===== src/rtl/dsp48a1_mac_sequencer.sv =====
`default_nettype none
// ============================================================================
//  Module   : dsp48a1_mac_sequencer
//  Purpose  : Sequences one DSP48A1 slice through signed multiply-accumulate
//             runs (dot product of N pairs of 18-bit operands, 48-bit result).
//             The slice is expected to be configured with A0REG=B0REG=0,
//             A1REG=B1REG=CREG=DREG=MREG=PREG=OPMODEREG=1, B_INPUT="DIRECT",
//             CARRYINSEL="OPMODE5". The sequencer tracks the three-stage
//             A1/B1 -> M -> P pipeline and returns P on a valid/ready port.
//  Revision : 1.0  initial release
// ----------------------------------------------------------------------------
//  Ports
//    CLK, RSTN            clock / asynchronous active-low reset
//    start, len, abort    run command (len sampled with start), cancel
//    busy                 high whenever not idle
//    s_valid/s_ready      operand stream handshake, s_a / s_b operands
//    res_valid/res_ready  result handshake, res_data accumulated result
//    DSP_*                slice data, OPMODE, clock-enable and reset drives;
//                         DSP_P is the slice P output
// ============================================================================
module dsp48a1_mac_sequencer #(
  parameter int LEN_W = 16
) (
  input  logic             CLK,
  input  logic             RSTN,
  input  logic             start,
  input  logic [LEN_W-1:0] len,
  input  logic             abort,
  output logic             busy,
  input  logic             s_valid,
  output logic             s_ready,
  input  logic [17:0]      s_a,
  input  logic [17:0]      s_b,
  output logic             res_valid,
  input  logic             res_ready,
  output logic [47:0]      res_data,
  output logic [17:0]      DSP_A,
  output logic [17:0]      DSP_B,
  output logic [17:0]      DSP_D,
  output logic [47:0]      DSP_C,
  output logic [17:0]      DSP_BCIN,
  output logic [47:0]      DSP_PCIN,
  output logic             DSP_CARRYIN,
  output logic [7:0]       DSP_OPMODE,
  output logic             DSP_CEA,
  output logic             DSP_CEB,
  output logic             DSP_CEM,
  output logic             DSP_CEOPMODE,
  output logic             DSP_CEP,
  output logic             DSP_CEC,
  output logic             DSP_CED,
  output logic             DSP_CECARRYIN,
  output logic             DSP_RST,
  input  logic [47:0]      DSP_P
);

  // X=M, Z=0: first product of a run overwrites P, so no slice reset is
  // needed between runs.
  localparam logic [7:0] OPM_FIRST = 8'h01;
  // X=M, Z=P: accumulate onto the running P.
  localparam logic [7:0] OPM_ACC   = 8'h09;

  typedef enum logic [1:0] {
    ST_IDLE  = 2'd0,
    ST_RUN   = 2'd1,
    ST_DRAIN = 2'd2,
    ST_HOLD  = 2'd3
  } state_t;

  state_t           state_q, state_d;
  logic [LEN_W-1:0] remaining_q, remaining_d;
  logic             first_q, first_d;
  logic             v1_q, v1_d;
  logic             v2_q, v2_d;
  logic [7:0]       opmode_q, opmode_d;
  logic [47:0]      res_data_q, res_data_d;
  logic             dsp_rst_q, dsp_rst_d;

  logic             abort_act;
  logic             ready;
  logic             beat;

  // abort only has an effect outside IDLE (start wins in IDLE).
  assign abort_act = abort && (state_q != ST_IDLE);
  assign ready     = (state_q == ST_RUN) && (remaining_q != '0) && !abort_act;
  assign beat      = s_valid && ready;

  always_ff @(posedge CLK or negedge RSTN) begin
    if (!RSTN) begin
      state_q     <= ST_IDLE;
      remaining_q <= '0;
      first_q     <= 1'b0;
      v1_q        <= 1'b0;
      v2_q        <= 1'b0;
      opmode_q    <= 8'h00;
      res_data_q  <= '0;
      // Held high through reset and for the cycle up to the first edge
      // after release, so the slice is cleared by its synchronous resets.
      dsp_rst_q   <= 1'b1;
    end else begin
      state_q     <= state_d;
      remaining_q <= remaining_d;
      first_q     <= first_d;
      v1_q        <= v1_d;
      v2_q        <= v2_d;
      opmode_q    <= opmode_d;
      res_data_q  <= res_data_d;
      dsp_rst_q   <= dsp_rst_d;
    end
  end

  always_comb begin
    state_d     = state_q;
    remaining_d = remaining_q;
    first_d     = first_q;
    v1_d        = beat;
    v2_d        = v1_q;
    opmode_d    = opmode_q;
    res_data_d  = res_data_q;
    dsp_rst_d   = 1'b0;

    case (state_q)
      ST_IDLE: begin
        if (start) begin
          if (len != '0) begin
            remaining_d = len;
            first_d     = 1'b1;
            state_d     = ST_RUN;
          end else begin
            res_data_d  = '0;
            state_d     = ST_HOLD;
          end
        end
      end
      ST_RUN: begin
        if (beat) begin
          remaining_d = remaining_q - LEN_W'(1);
          first_d     = 1'b0;
          // Registered with the beat; the slice latches it one edge later
          // alongside M, so it lines up with the product entering P.
          opmode_d    = first_q ? OPM_FIRST : OPM_ACC;
          if (remaining_q == LEN_W'(1)) begin
            state_d = ST_DRAIN;
          end
        end
      end
      ST_DRAIN: begin
        // Both stage-valid bits clear means the last product has already
        // been written into P, so DSP_P is final this cycle.
        if (!v1_q && !v2_q) begin
          res_data_d = DSP_P;
          state_d    = ST_HOLD;
        end
      end
      ST_HOLD: begin
        if (res_ready) begin
          state_d = ST_IDLE;
        end
      end
      default: begin
        state_d = ST_IDLE;
      end
    endcase

    if (abort_act) begin
      state_d   = ST_IDLE;
      v1_d      = 1'b0;
      v2_d      = 1'b0;
      dsp_rst_d = 1'b1;
    end
  end

  assign busy      = (state_q != ST_IDLE);
  assign s_ready   = ready;
  assign res_valid = (state_q == ST_HOLD);
  assign res_data  = res_data_q;

  assign DSP_A         = s_a;
  assign DSP_B         = s_b;
  assign DSP_D         = '0;
  assign DSP_C         = '0;
  assign DSP_BCIN      = '0;
  assign DSP_PCIN      = '0;
  assign DSP_CARRYIN   = 1'b0;
  assign DSP_OPMODE    = opmode_q;

  // Stage enables; an abort silences every stage in the same cycle.
  assign DSP_CEA       = beat;
  assign DSP_CEB       = beat;
  assign DSP_CEM       = v1_q && !abort_act;
  assign DSP_CEOPMODE  = v1_q && !abort_act;
  assign DSP_CEP       = v2_q && !abort_act;
  assign DSP_CEC       = 1'b0;
  assign DSP_CED       = 1'b0;
  assign DSP_CECARRYIN = 1'b0;
  assign DSP_RST       = dsp_rst_q;

endmodule
`default_nettype wire


===== config.mk =====
export PLATFORM = ihp-sg13g2
export DESIGN_NAME = dsp48a1_mac_sequencer
export DESIGN_NICKNAME = d
export VERILOG_FILES = /design/src/rtl/dsp48a1_mac_sequencer.sv
export SDC_FILE = /design/constraint.sdc
export NUM_CORES = 1
export LEC_CHECK = 0
export BUFFER_PORTS_ARGS = -buffer_cell sg13g2_buf_4
export CORE_MARGIN = 30
export CORE_UTILIZATION = 44
export CTS_CLUSTER_SIZE = 7
export DETAILED_ROUTE_END_ITERATION = 8
export GPL_TIMING_DRIVEN = 1
export PLACE_DENSITY = 0.79
export SLEW_MARGIN = 10
export SYNTH_ARGS = -nofsm -noshare
export SYNTH_HDL_FRONTEND = slang
export SYNTH_SLANG_ARGS = --single-unit

===== constraint.sdc =====
create_clock -name CLK -period 1.6 [get_ports CLK]
set_input_delay 0.32 -clock CLK [delete_from_list [all_inputs] [get_ports CLK]]
set_output_delay 0.32 -clock CLK [all_outputs]
set_load 0.05 [all_outputs]

==> results of run 1 <==
==> per-layer routing <==
layer	up-vias	global-route usage (%)	routed length [um]	share of wire, %
Metal3	136	13.1	10700	43
Metal1	2067	-	-	-
Metal4	0	0.309	808	3.2
Metal5	-	0	0	0
Metal2	1918	21.3	13400	54
==> cell usage after synthesis <==
cell type	instances
buf_1	206
dfrbpq_1	72
nor2_1	64
a22oi_1	56
a21o_1	55
o21ai_1	27
inv_1	21
nand2_1	14
nor4_1	11
nand3_1	9
nand2b_1	8
nor3_1	7
or2_1	6
a221oi_1	5
and2_1	5
nand4_1	5
a21oi_1	4
nor2b_1	2
or4_1	2
and3_1	1
buf_2	1
mux2_1	1
nand2_2	1
nor4_2	1
or3_1	1
tielo	1
==> registers in the layout (all words and copies together) (netlist names) <==
register / count
DSP_OPMODE: 2
res_data: 48
first_q: 1
v2_q: 1
v1_q: 1
state_q: 2
DSP_RST: 1
remaining_q: 16
==> where the power goes <==
part	internal, mW	switching, mW
clock	0.767	0.506
sequential	3.08	0.331
combinational	0.779	1.47
total	4.62	2.31
==> path summary, 6_finish.rpt <==
path / depth (start not counted) / slack [ns] / to / startpoint
worst max-delay path: 7 / -0.001 / DSP_CEA / remaining_q[8]
worst min-delay path: 3 / 0.19 / remaining_q[12] / len[12]
worst max register to register: 9 / 0.07 / remaining_q[14] / remaining_q[8]
worst min register to register: 1 / 0.29 / DSP_OPMODE[0] / DSP_OPMODE[0]
max in group asynchronous: 3 / 0.94 / res_data[43] / RSTN
min in group asynchronous: 1 / 0.20 / DSP_OPMODE[0] / RSTN
==> worst min-delay path, cell delays in order <==
cell     delay, ns
buf_4         0.06
nor2_1        0.06
a21oi_1       0.04
==> timing repair <==
item,in CTS,in global routing
setup buffers,6,5
pin swaps,2,6
endpoints found under the setup margin,3,17
resized for setup,4,15
==> stage by stage <==
stage	worst slack, ns	instance area, sq um	hold slack, ns	power, mW
after floorplan	0.0690	9020	0.259	4.89
after global placement	-0.0250	9920	0.274	5.51
final	-0.00126	10500	0.186	6.93
after global routing	-0.0942	10500	0.157	7.20
after detailed placement	-0.0474	9920	0.277	5.58
after CTS	0.00891	10400	0.167	6.89
==> area by class of cell <==
class | count | area (sq um)
clock buffer | 17 | 392
clock inverter | 8 | 43.5
fill | 908 | 7240
inverter | 21 | 120
multi-input combinational | 285 | 2880
sequential | 72 | 3540
tie | 142 | 1030
timing repair buffer | 204 | 2530
==> logic make-up (layout without fill, tap and decap cells) <==
family,after synthesis,in the layout
buffers and inverters,228,250
AO/OA/AOI/OAI,147,147
AND/OR/NAND/NOR,137,137
flip-flops,72,72
other,1,142
multiplexers,1,1
==> impl_results.md, run 1 <==
* Antenna violations before repair at 0
* Max incr delay on CP at about 0.2 ns
* Syn_area_per_cell at between 10 and 15 sq um
* Status: finished with violations
* Die Y at 195 um
* Max Slew Vio Count at 0
* Mux cell area share after synthesis at less than 1%
* Die area at roughly 38000 sq um
* Failing checks: fanout limit, setup timing
* Global Route Usage Sum at under 10%
* Tmin final at 1.60 ns
* Min-delay worst type: primary input to register
* RSZ-0062 raised after global routing: true
* Area delta synth->final at 31.8%
* Hold Vio Cnt, Final at 0
* Routed WL per cell at 33.3 um
* GRT overflow at 0
* Post-route worst setup slack at -0.00126 ns
* Core Region at ~18000 sq um
* Complex-gate fraction of the synthesized area at 20.8%
* ANT nets after route at 0
* Critical path's slowest cell: dfrbpq_2
* CTS tree: built
* Fin crit share at 100%
* Distinct cells, synth at 26
* Final setup fails at 2
* Router iterations before antenna repair at 4
* Fin util at between 50% and 60%
* Slew margin rel. at a little over four fifths
* Clk pin slew, worst setup/hold paths at 0.03 ns
* Cell count after synthesis at slightly below 600
* Area contributors post-synth: dfrbpq_1, buf_1, a21o_1, a22oi_1, nor2_1
* Crit path capture type: output port
* First-pass GRT wire length at roughly 35 mm
* Final Skew at a little under 0.007 ns
* CP Launch Type: register
* Kind of critical path: register to output port
* Inst Count DP at 716
* Chip Width at around 190 um
* Worst slew pin tran at ~0.38 ns
* Well-Tap Cells at 0
* Worst vdd rail ir drop at between 0.006 and 0.007 V
* Nets at between 800 and 900
* Num CTS Buffers at 17
* Buffers added on ports at 128
* Clock Sinks at around 70
* Vias in the first global route at between 4000 and 5000
* Standard-cell row count at 35
* FMAX at 625 MHz
* Setup TNS at -0.00251 ns
* HPWL Detailed at roughly 21 mm
* Commonest non-fill, non-tap cell in the layout: tielo
* Register area share after synthesis at roughly 44%
* Fin cells at ~750
* RD Place Congestion at around 0.60
* Routed wire length at between 20 and 25 mm
* Max H-tree Level at 4
* Antenna diodes at 0
* Initial DRC Count at 328
* Fraction of layout cells with a size suffix above 1 at 23.1%
* Synth Warn # at 1
* WP data arrival at between 1 and 1.5 ns
* Skew-Pair Late Insertion Delay at ~0.33 ns
* Vias per cell at 5.50
* Mapped Area at approximately 8000 sq um
* CTS max path bufs at 2
* Critical path, cell by cell: nor4_2 > nand4_1 > buf_2 > buf_1 > nand2_2 > inv_4 > buf_8
* Synth top area share at between 40% and 50%
* Detailed-route DRC error count at 0
* CTS Hold Bufs at 0
* Largest family of logic cells by synthesized area: compound AO/OA/AOI/OAI gates
* Max-fanout violation count at 1
* Most frequent cells in the layout: tielo, buf_4, dfrbpq_1
* CP Buf/Inv Count at 4
* Cell leakage power at roughly 530 nW
* Crit-path leading delay family: simple AND/OR/NAND/NOR gates
* Initial Util at roughly 45%
* Pin count of the biggest net entering global routing at 17
* Simple-gate share of the synthesized area at between 10 and 15%
* Yosys top cell by area: dfrbpq_1
* XOR/XNOR Fraction of Synth Area at 0%
* Cell at the root of the clock tree: buf_4
* Via count at ~4100
* Critical Path Fanout Max at 5
* Synthesis-stage register bit count at between 70 and 80
* PwrDens at 658 nW/um^2
* Crit path required time at 1.28 ns
* # Max-Cap Violations at 0
* Boundary pin count at between 300 and 400
Power figures use the tool's default switching activity.
==> run 2, diff against run 1 <==
- MAX_ROUTING_LAYER: default -> Metal4
- REMOVE_ABC_BUFFERS: default -> 1
==> impl_results.md, run 2 (synthesized netlist as in run 1, its figures left out) <==
* Skew-Pair Late Insertion Delay at about 0.33 ns
* Initial Util at roughly 45%
* GRT overflow at 0
* Routed wire length at about 26 mm
* Fillers at slightly above 900
* R2R setup slack at 0.13 ns
* Combinational share of power at around 33%
* Internal at around 4.7 mW
* Crit Reg-Reg Endpoint: remaining_q[14]
* Min-delay worst type: primary input to register
* # Max-Cap Violations at 0
* Hold depth at 3
* Area delta synth->final at 32.6%
* Worst reg2reg path startpoint: remaining_q[13]
* Clock Sinks at roughly 70
* CTS Hold Bufs at 0
* First-pass GRT wire length at 36.9 mm
* Buffers added on ports at between 100 and 150
* Well-Tap Cells at 0
* Hold Vio Cnt, Final at 0
* Slew margin rel. at between 80% and 90%
* Critical Path Fanout Max at 5
* Hold endpoint: remaining_q[12]
* PwrDens at about 660 nW/um^2
* Fin crit share at between 90% and 100%
* Metal2 wire length at between 10 and 15 mm
* Sequential power share at between 40% and 50%
* Finished Cell Area at ~11000 sq um
* Fin util at about three fifths
* Crit path capture type: output port
* Crit path required time at ~1.3 ns
* Number of flip-flops in the largest register at between 40 and 50
* Antenna violations before repair at 0
* CTS tree: built
* Critical path, cell by cell: nor4_2 > nand4_1 > buf_2 > and2_2 > buf_8
* CP Buf/Inv Count at 2
* Setup crit start: remaining_q[13]
* Max H-tree Level at 4
* Final setup fails at 0
* Routed length on Metal3 at 13.3 mm
* Crit-path leading delay family: simple AND/OR/NAND/NOR gates
* Die Y at ~190 um
* Net Sw Frac at roughly a third
* Max Slew Vio Count at 0
* Antenna diodes at 0
* Worst R2R Path Depth at 9
* Worst vdd rail ir drop at 0.00902 V
* Status: finished with violations
* Cell leakage power at 524 nW
* Routed WL per cell at approximately 35 um
* Nets at between 800 and 900
* Vias per cell at 5.56
* FF/Latch Area at between 3000 and 4000 sq um
* Max incr delay on CP at ~0.21 ns
* Clock share of power at 18.2%
* Initial DRC Count at roughly 200
* Router iterations before antenna repair at 4
* Top Layer Used: Metal4
* Failing checks: fanout limit
* Footprint of the multi-input gates at 2880 sq um
* Critical path's slowest cell: dfrbpq_2
* RD Place Congestion at between 0.7 and 0.8
* CP Launch Type: register
* Num CTS Buffers at 17
* Final Skew at between 0.003 and 0.004 ns
* Fraction of layout cells with a size suffix above 1 at between 20% and 30%
* Max-fanout violation count at 1
* FMAX at between 600 and 700 MHz
* Standard-cell row count at 35
* Hold Crit Start: len[12]
* Via count at 4209
* Global Route Usage Sum at between 10% and 20%
* Boundary pin count at ~340
* Tmin final at roughly 1.6 ns
* Die area at 37900 sq um
* RSZ-0062 raised after global routing: true
* Vias in the first global route at approximately 4400
* Chip Width at slightly below 200 um
* Area post-placement at ~9900 sq um
* Most frequent cells in the layout: tielo, buf_4, buf_1
* CTS max path bufs at 2
* Worst slew pin tran at between 0.3 and 0.4 ns
* Commonest non-fill, non-tap cell in the layout: tielo
* Kind of critical path: register to output port
* Sw power at ~2.3 mW
* Inst Count DP at about 700
* Clk pin slew, worst setup/hold paths at about 0.030 ns
* ANT nets after route at 0
* Pin count of the biggest net entering global routing at 17
* Core Region at 17800 sq um
* Detailed-route DRC error count at 0
* Overall power at 6.99 mW
* HPWL Detailed at ~22 mm
* Routed length on Metal4 at roughly 630 um
* Fin cells at between 700 and 800
* Cell at the root of the clock tree: buf_4
* WP data arrival at approximately 1.2 ns
-- run 2: cell types whose count changed in the layout (fill, tap and decap cells not counted), moves of 2 or more --
cell and delta:
buf_8 -3, dfrbpq_2 +6, dfrbpq_1 -6, buf_1 +11
buf_2 -2
-- run 2: layout make-up --
cell class,count,area share (%)
Clock inverter,8,0.411
Multi-Input combinational cell,285,27.2
Clock buffer,17,3.70
Timing Repair Buffer,212,24.4
Inverter,21,1.13
Sequential cell,72,33.5
Tie cell,142,9.72
-- run 2: repair_timing --
| item | 4_1_cts | 5_1_grt |
|---|---|---|
| resized for setup | 10 | 16 |
| pin swaps | 5 | 8 |
| gates cloned | 0 | 0 |
| setup buffers | 11 | 12 |
| endpoints found under the setup margin | 3 | 19 |
-- run 2: how the worst max path moves through the flow --
stage	endpoint	slack, ns	depth (start not counted)
4_1_cts	remaining_q[14]	0.001	12
5_1_grt	DSP_CEB	-0.05	6
6_report	s_ready	0.04	5
3_3_place_gp	remaining_q[14]	0.006	8
3_5_place_dp	res_data[46]	-0.05	8
2_1_floorplan	state_q[1]	-0.66	5
-- run 2: worst min-delay path, delay by kind of cell --
kind,cells,cell delay (ns)
buffers and inverters,1,0.06
AO/OA/AOI/OAI,1,0.04
AND/OR/NAND/NOR,1,0.07
-- run 2: power groups by stage --
stage	clock [mW]	combinational [mW]	sequential (mW)
6_report	1.27	2.31	3.40
3_3_place_gp	0	2.14	3.38
2_1_floorplan	0	0.899	3.81
3_5_place_dp	0	2.17	3.40
5_1_grt	1.38	2.45	3.44
4_1_cts	1.30	2.20	3.40
-- run 2: per-stage QoR --
step | setup slack [ns] | hold WS [ns] | TNS (ns)
final | 0.0369 | 0.189 | 0
after global routing | -0.0508 | 0.177 | -0.145
after CTS | 0.00135 | 0.176 | 0
after detailed placement | -0.0529 | 0.270 | -0.605
after global placement | 0.00646 | 0.269 | 0
after floorplan | -0.660 | 0.259 | -33.04
-- run 2: layer usage --
metal	global-route usage, %	vias to the layer above
Metal5	-	-
Metal4	0.286	0
Metal3	16.2	95
Metal2	19.3	2033
Metal1	-	2081
==> run 3, diff against run 2 <==
- RECOVER_POWER: default -> 100
==> impl_results.md, run 3 (synthesized netlist as in run 1, its figures left out) <==
* FMAX at around 640 MHz
* Detailed-route DRC error count at 0
* Buffers added on ports at about 130
* Vias in the first global route at 4398
* Antenna violations before repair at 0
* GR Metal2 Demand/Resource at 19.3%
* Combinational share of power at between 30% and 40%
* Vias per cell at about 5.6
* Internal at between 4 and 5 mW
* GR Util Metal3 at between 10% and 20%
* Cell at the root of the clock tree: buf_4
* Nets at ~860
* Status: finished with violations
* Initial DRC Count at 233
* Net Sw Frac at 34.2%
* Area delta synth->final at 27.8%
* Max H-tree Level at 4
* Finished Cell Area at a little over 10000 sq um
* Commonest non-fill, non-tap cell in the layout: tielo
* Pin count of the biggest net entering global routing at 17
* Routed wire length at roughly 26 mm
* Sequential power share at between 40% and 50%
* Crit path required time at around 1.3 ns
* Number of flip-flops in the largest register at 48
* RD Place Congestion at 0.790
* Chip Width at 195 um
* Num CTS Buffers at 17
* Area post-placement at between 9000 and 10000 sq um
* Critical Path Fanout Max at 5
* Fillers at between 900 and 1000
* GR Util Metal4 at 0.286%
* Most frequent cells in the layout: tielo, buf_1, buf_4
* Fin crit share at 97.6%
* First-pass GRT wire length at around 37 mm
* Crit path capture type: output port
* Via count at ~4200
* Kind of critical path: register to output port
* Global Route Usage Sum at between 10% and 20%
* Tmin final at around 1.6 ns
* Cell leakage power at around 530 nW
* Initial Util at 45.0%
* Boundary pin count at 343
* Final setup fails at 0
* Max-fanout violation count at 1
* Routed WL per cell at 34.8 um
* Min-delay worst type: primary input to register
* Fin util at ~57%
* CP Launch Type: register
* Die area at roughly 38000 sq um
* Worst slew pin tran at about 0.35 ns
* Antenna diodes at 0
* PwrDens at approximately 660 nW/um^2
* Worst hold slack at roughly 0.19 ns
* Clock share of power at between 10% and 20%
* WP data arrival at 1.24 ns
* Fraction of layout cells with a size suffix above 1 at roughly 16%
* Worst vdd rail ir drop at roughly 0.015 V
* Clock Sinks at between 70 and 80
* Hold Vio Cnt, Final at 0
* HPWL Detailed at between 20 and 25 mm
* Skew-Pair Late Insertion Delay at approximately 0.33 ns
* Final Skew at approximately 0.0035 ns
* # Max-Cap Violations at 0
* CTS tree: built
* Clk pin slew, worst setup/hold paths at approximately 0.030 ns
* Die Y at 195 um
* Router iterations before antenna repair at 4
* Core Region at roughly 18000 sq um
* CTS max path bufs at 2
* ANT nets after route at 0
* GRT overflow at 0
* Sw power at roughly 2.3 mW
* Most used routing layer: Metal2
* RSZ-0062 raised after global routing: true
* Standard-cell row count at 35
* Failing checks: fanout limit
* Well-Tap Cells at 0
* Max Slew Vio Count at 0
* Slew margin rel. at ~86%
[run 3: changes by cell type in the layout (fill, tap and decap cells not counted)]
cell / change
buf_1: +53
buf_4: -52
buf_2: -1
[run 3: metal layers]
metal	routed length [um]	vias to the layer above
Metal2	12400	2058
Metal1	-	2081
Metal5	0	-
Metal4	652	0
Metal3	13300	100
[run 3: area by class of cell]
cell class	instances	area (sq um)	share of cell area (%)
clock inverter	8	43.5	0.426
inverter	21	120	1.17
multi-input combinational	285	2880	28.2
tie	142	1030	10.1
sequential	72	3550	34.7
timing repair buffer	212	2210	21.6
clock buffer	17	392	3.83
[run 3: repair_timing]
action,CTS,global route
pin swaps,5,8
hold buffers,0,0
hold endpoints to repair,0,0
resized for setup,10,16
setup buffers,11,12
setup endpoints to repair,3,19
[run 3: power by group through the flow]
stage               combinational [mW]  sequential, mW  clock (mW)
global route                      2.25            3.42        1.38
detailed placement                2.17            3.40           0
finish                            2.12            3.38        1.27
floorplan                        0.899            3.81           0
global placement                  2.14            3.38           0
CTS                               2.20            3.40        1.30
[run 3: critical path: stages (launching register included)]
cell      delay [ns]
dfrbpq_2        0.21
nor4_2          0.18
nand4_1         0.17
buf_2           0.14
and2_2          0.11
buf_8           0.09
[run 3: path summary, 6_finish.rpt]
path	endpoint	slack (ns)	depth (start not counted)	startpoint
worst max register to register	remaining_q[14]	0.13	9	remaining_q[13]
worst max-delay path	s_ready	0.04	5	remaining_q[13]
worst min-delay path	remaining_q[12]	0.19	3	len[12]
min in group asynchronous	remaining_q[2]	0.36	1	RSTN
max in group asynchronous	res_data[3]	0.70	3	RSTN
worst min register to register	DSP_OPMODE[0]	0.28	1	DSP_OPMODE[0]
[run 3: metrics by stage]
step / power [mW] / cells / TNS, ns / setup slack (ns)
after floorplan: 4.71 / 520 / -33.04 / -0.660
after global placement: 5.53 / 713 / 0 / 0.00646
after detailed placement: 5.58 / 713 / -0.605 / -0.0529
after CTS: 6.90 / 749 / 0 / 0.00135
after global routing: 7.05 / 757 / -0.145 / -0.0508
final: 6.78 / 757 / 0 / 0.0379
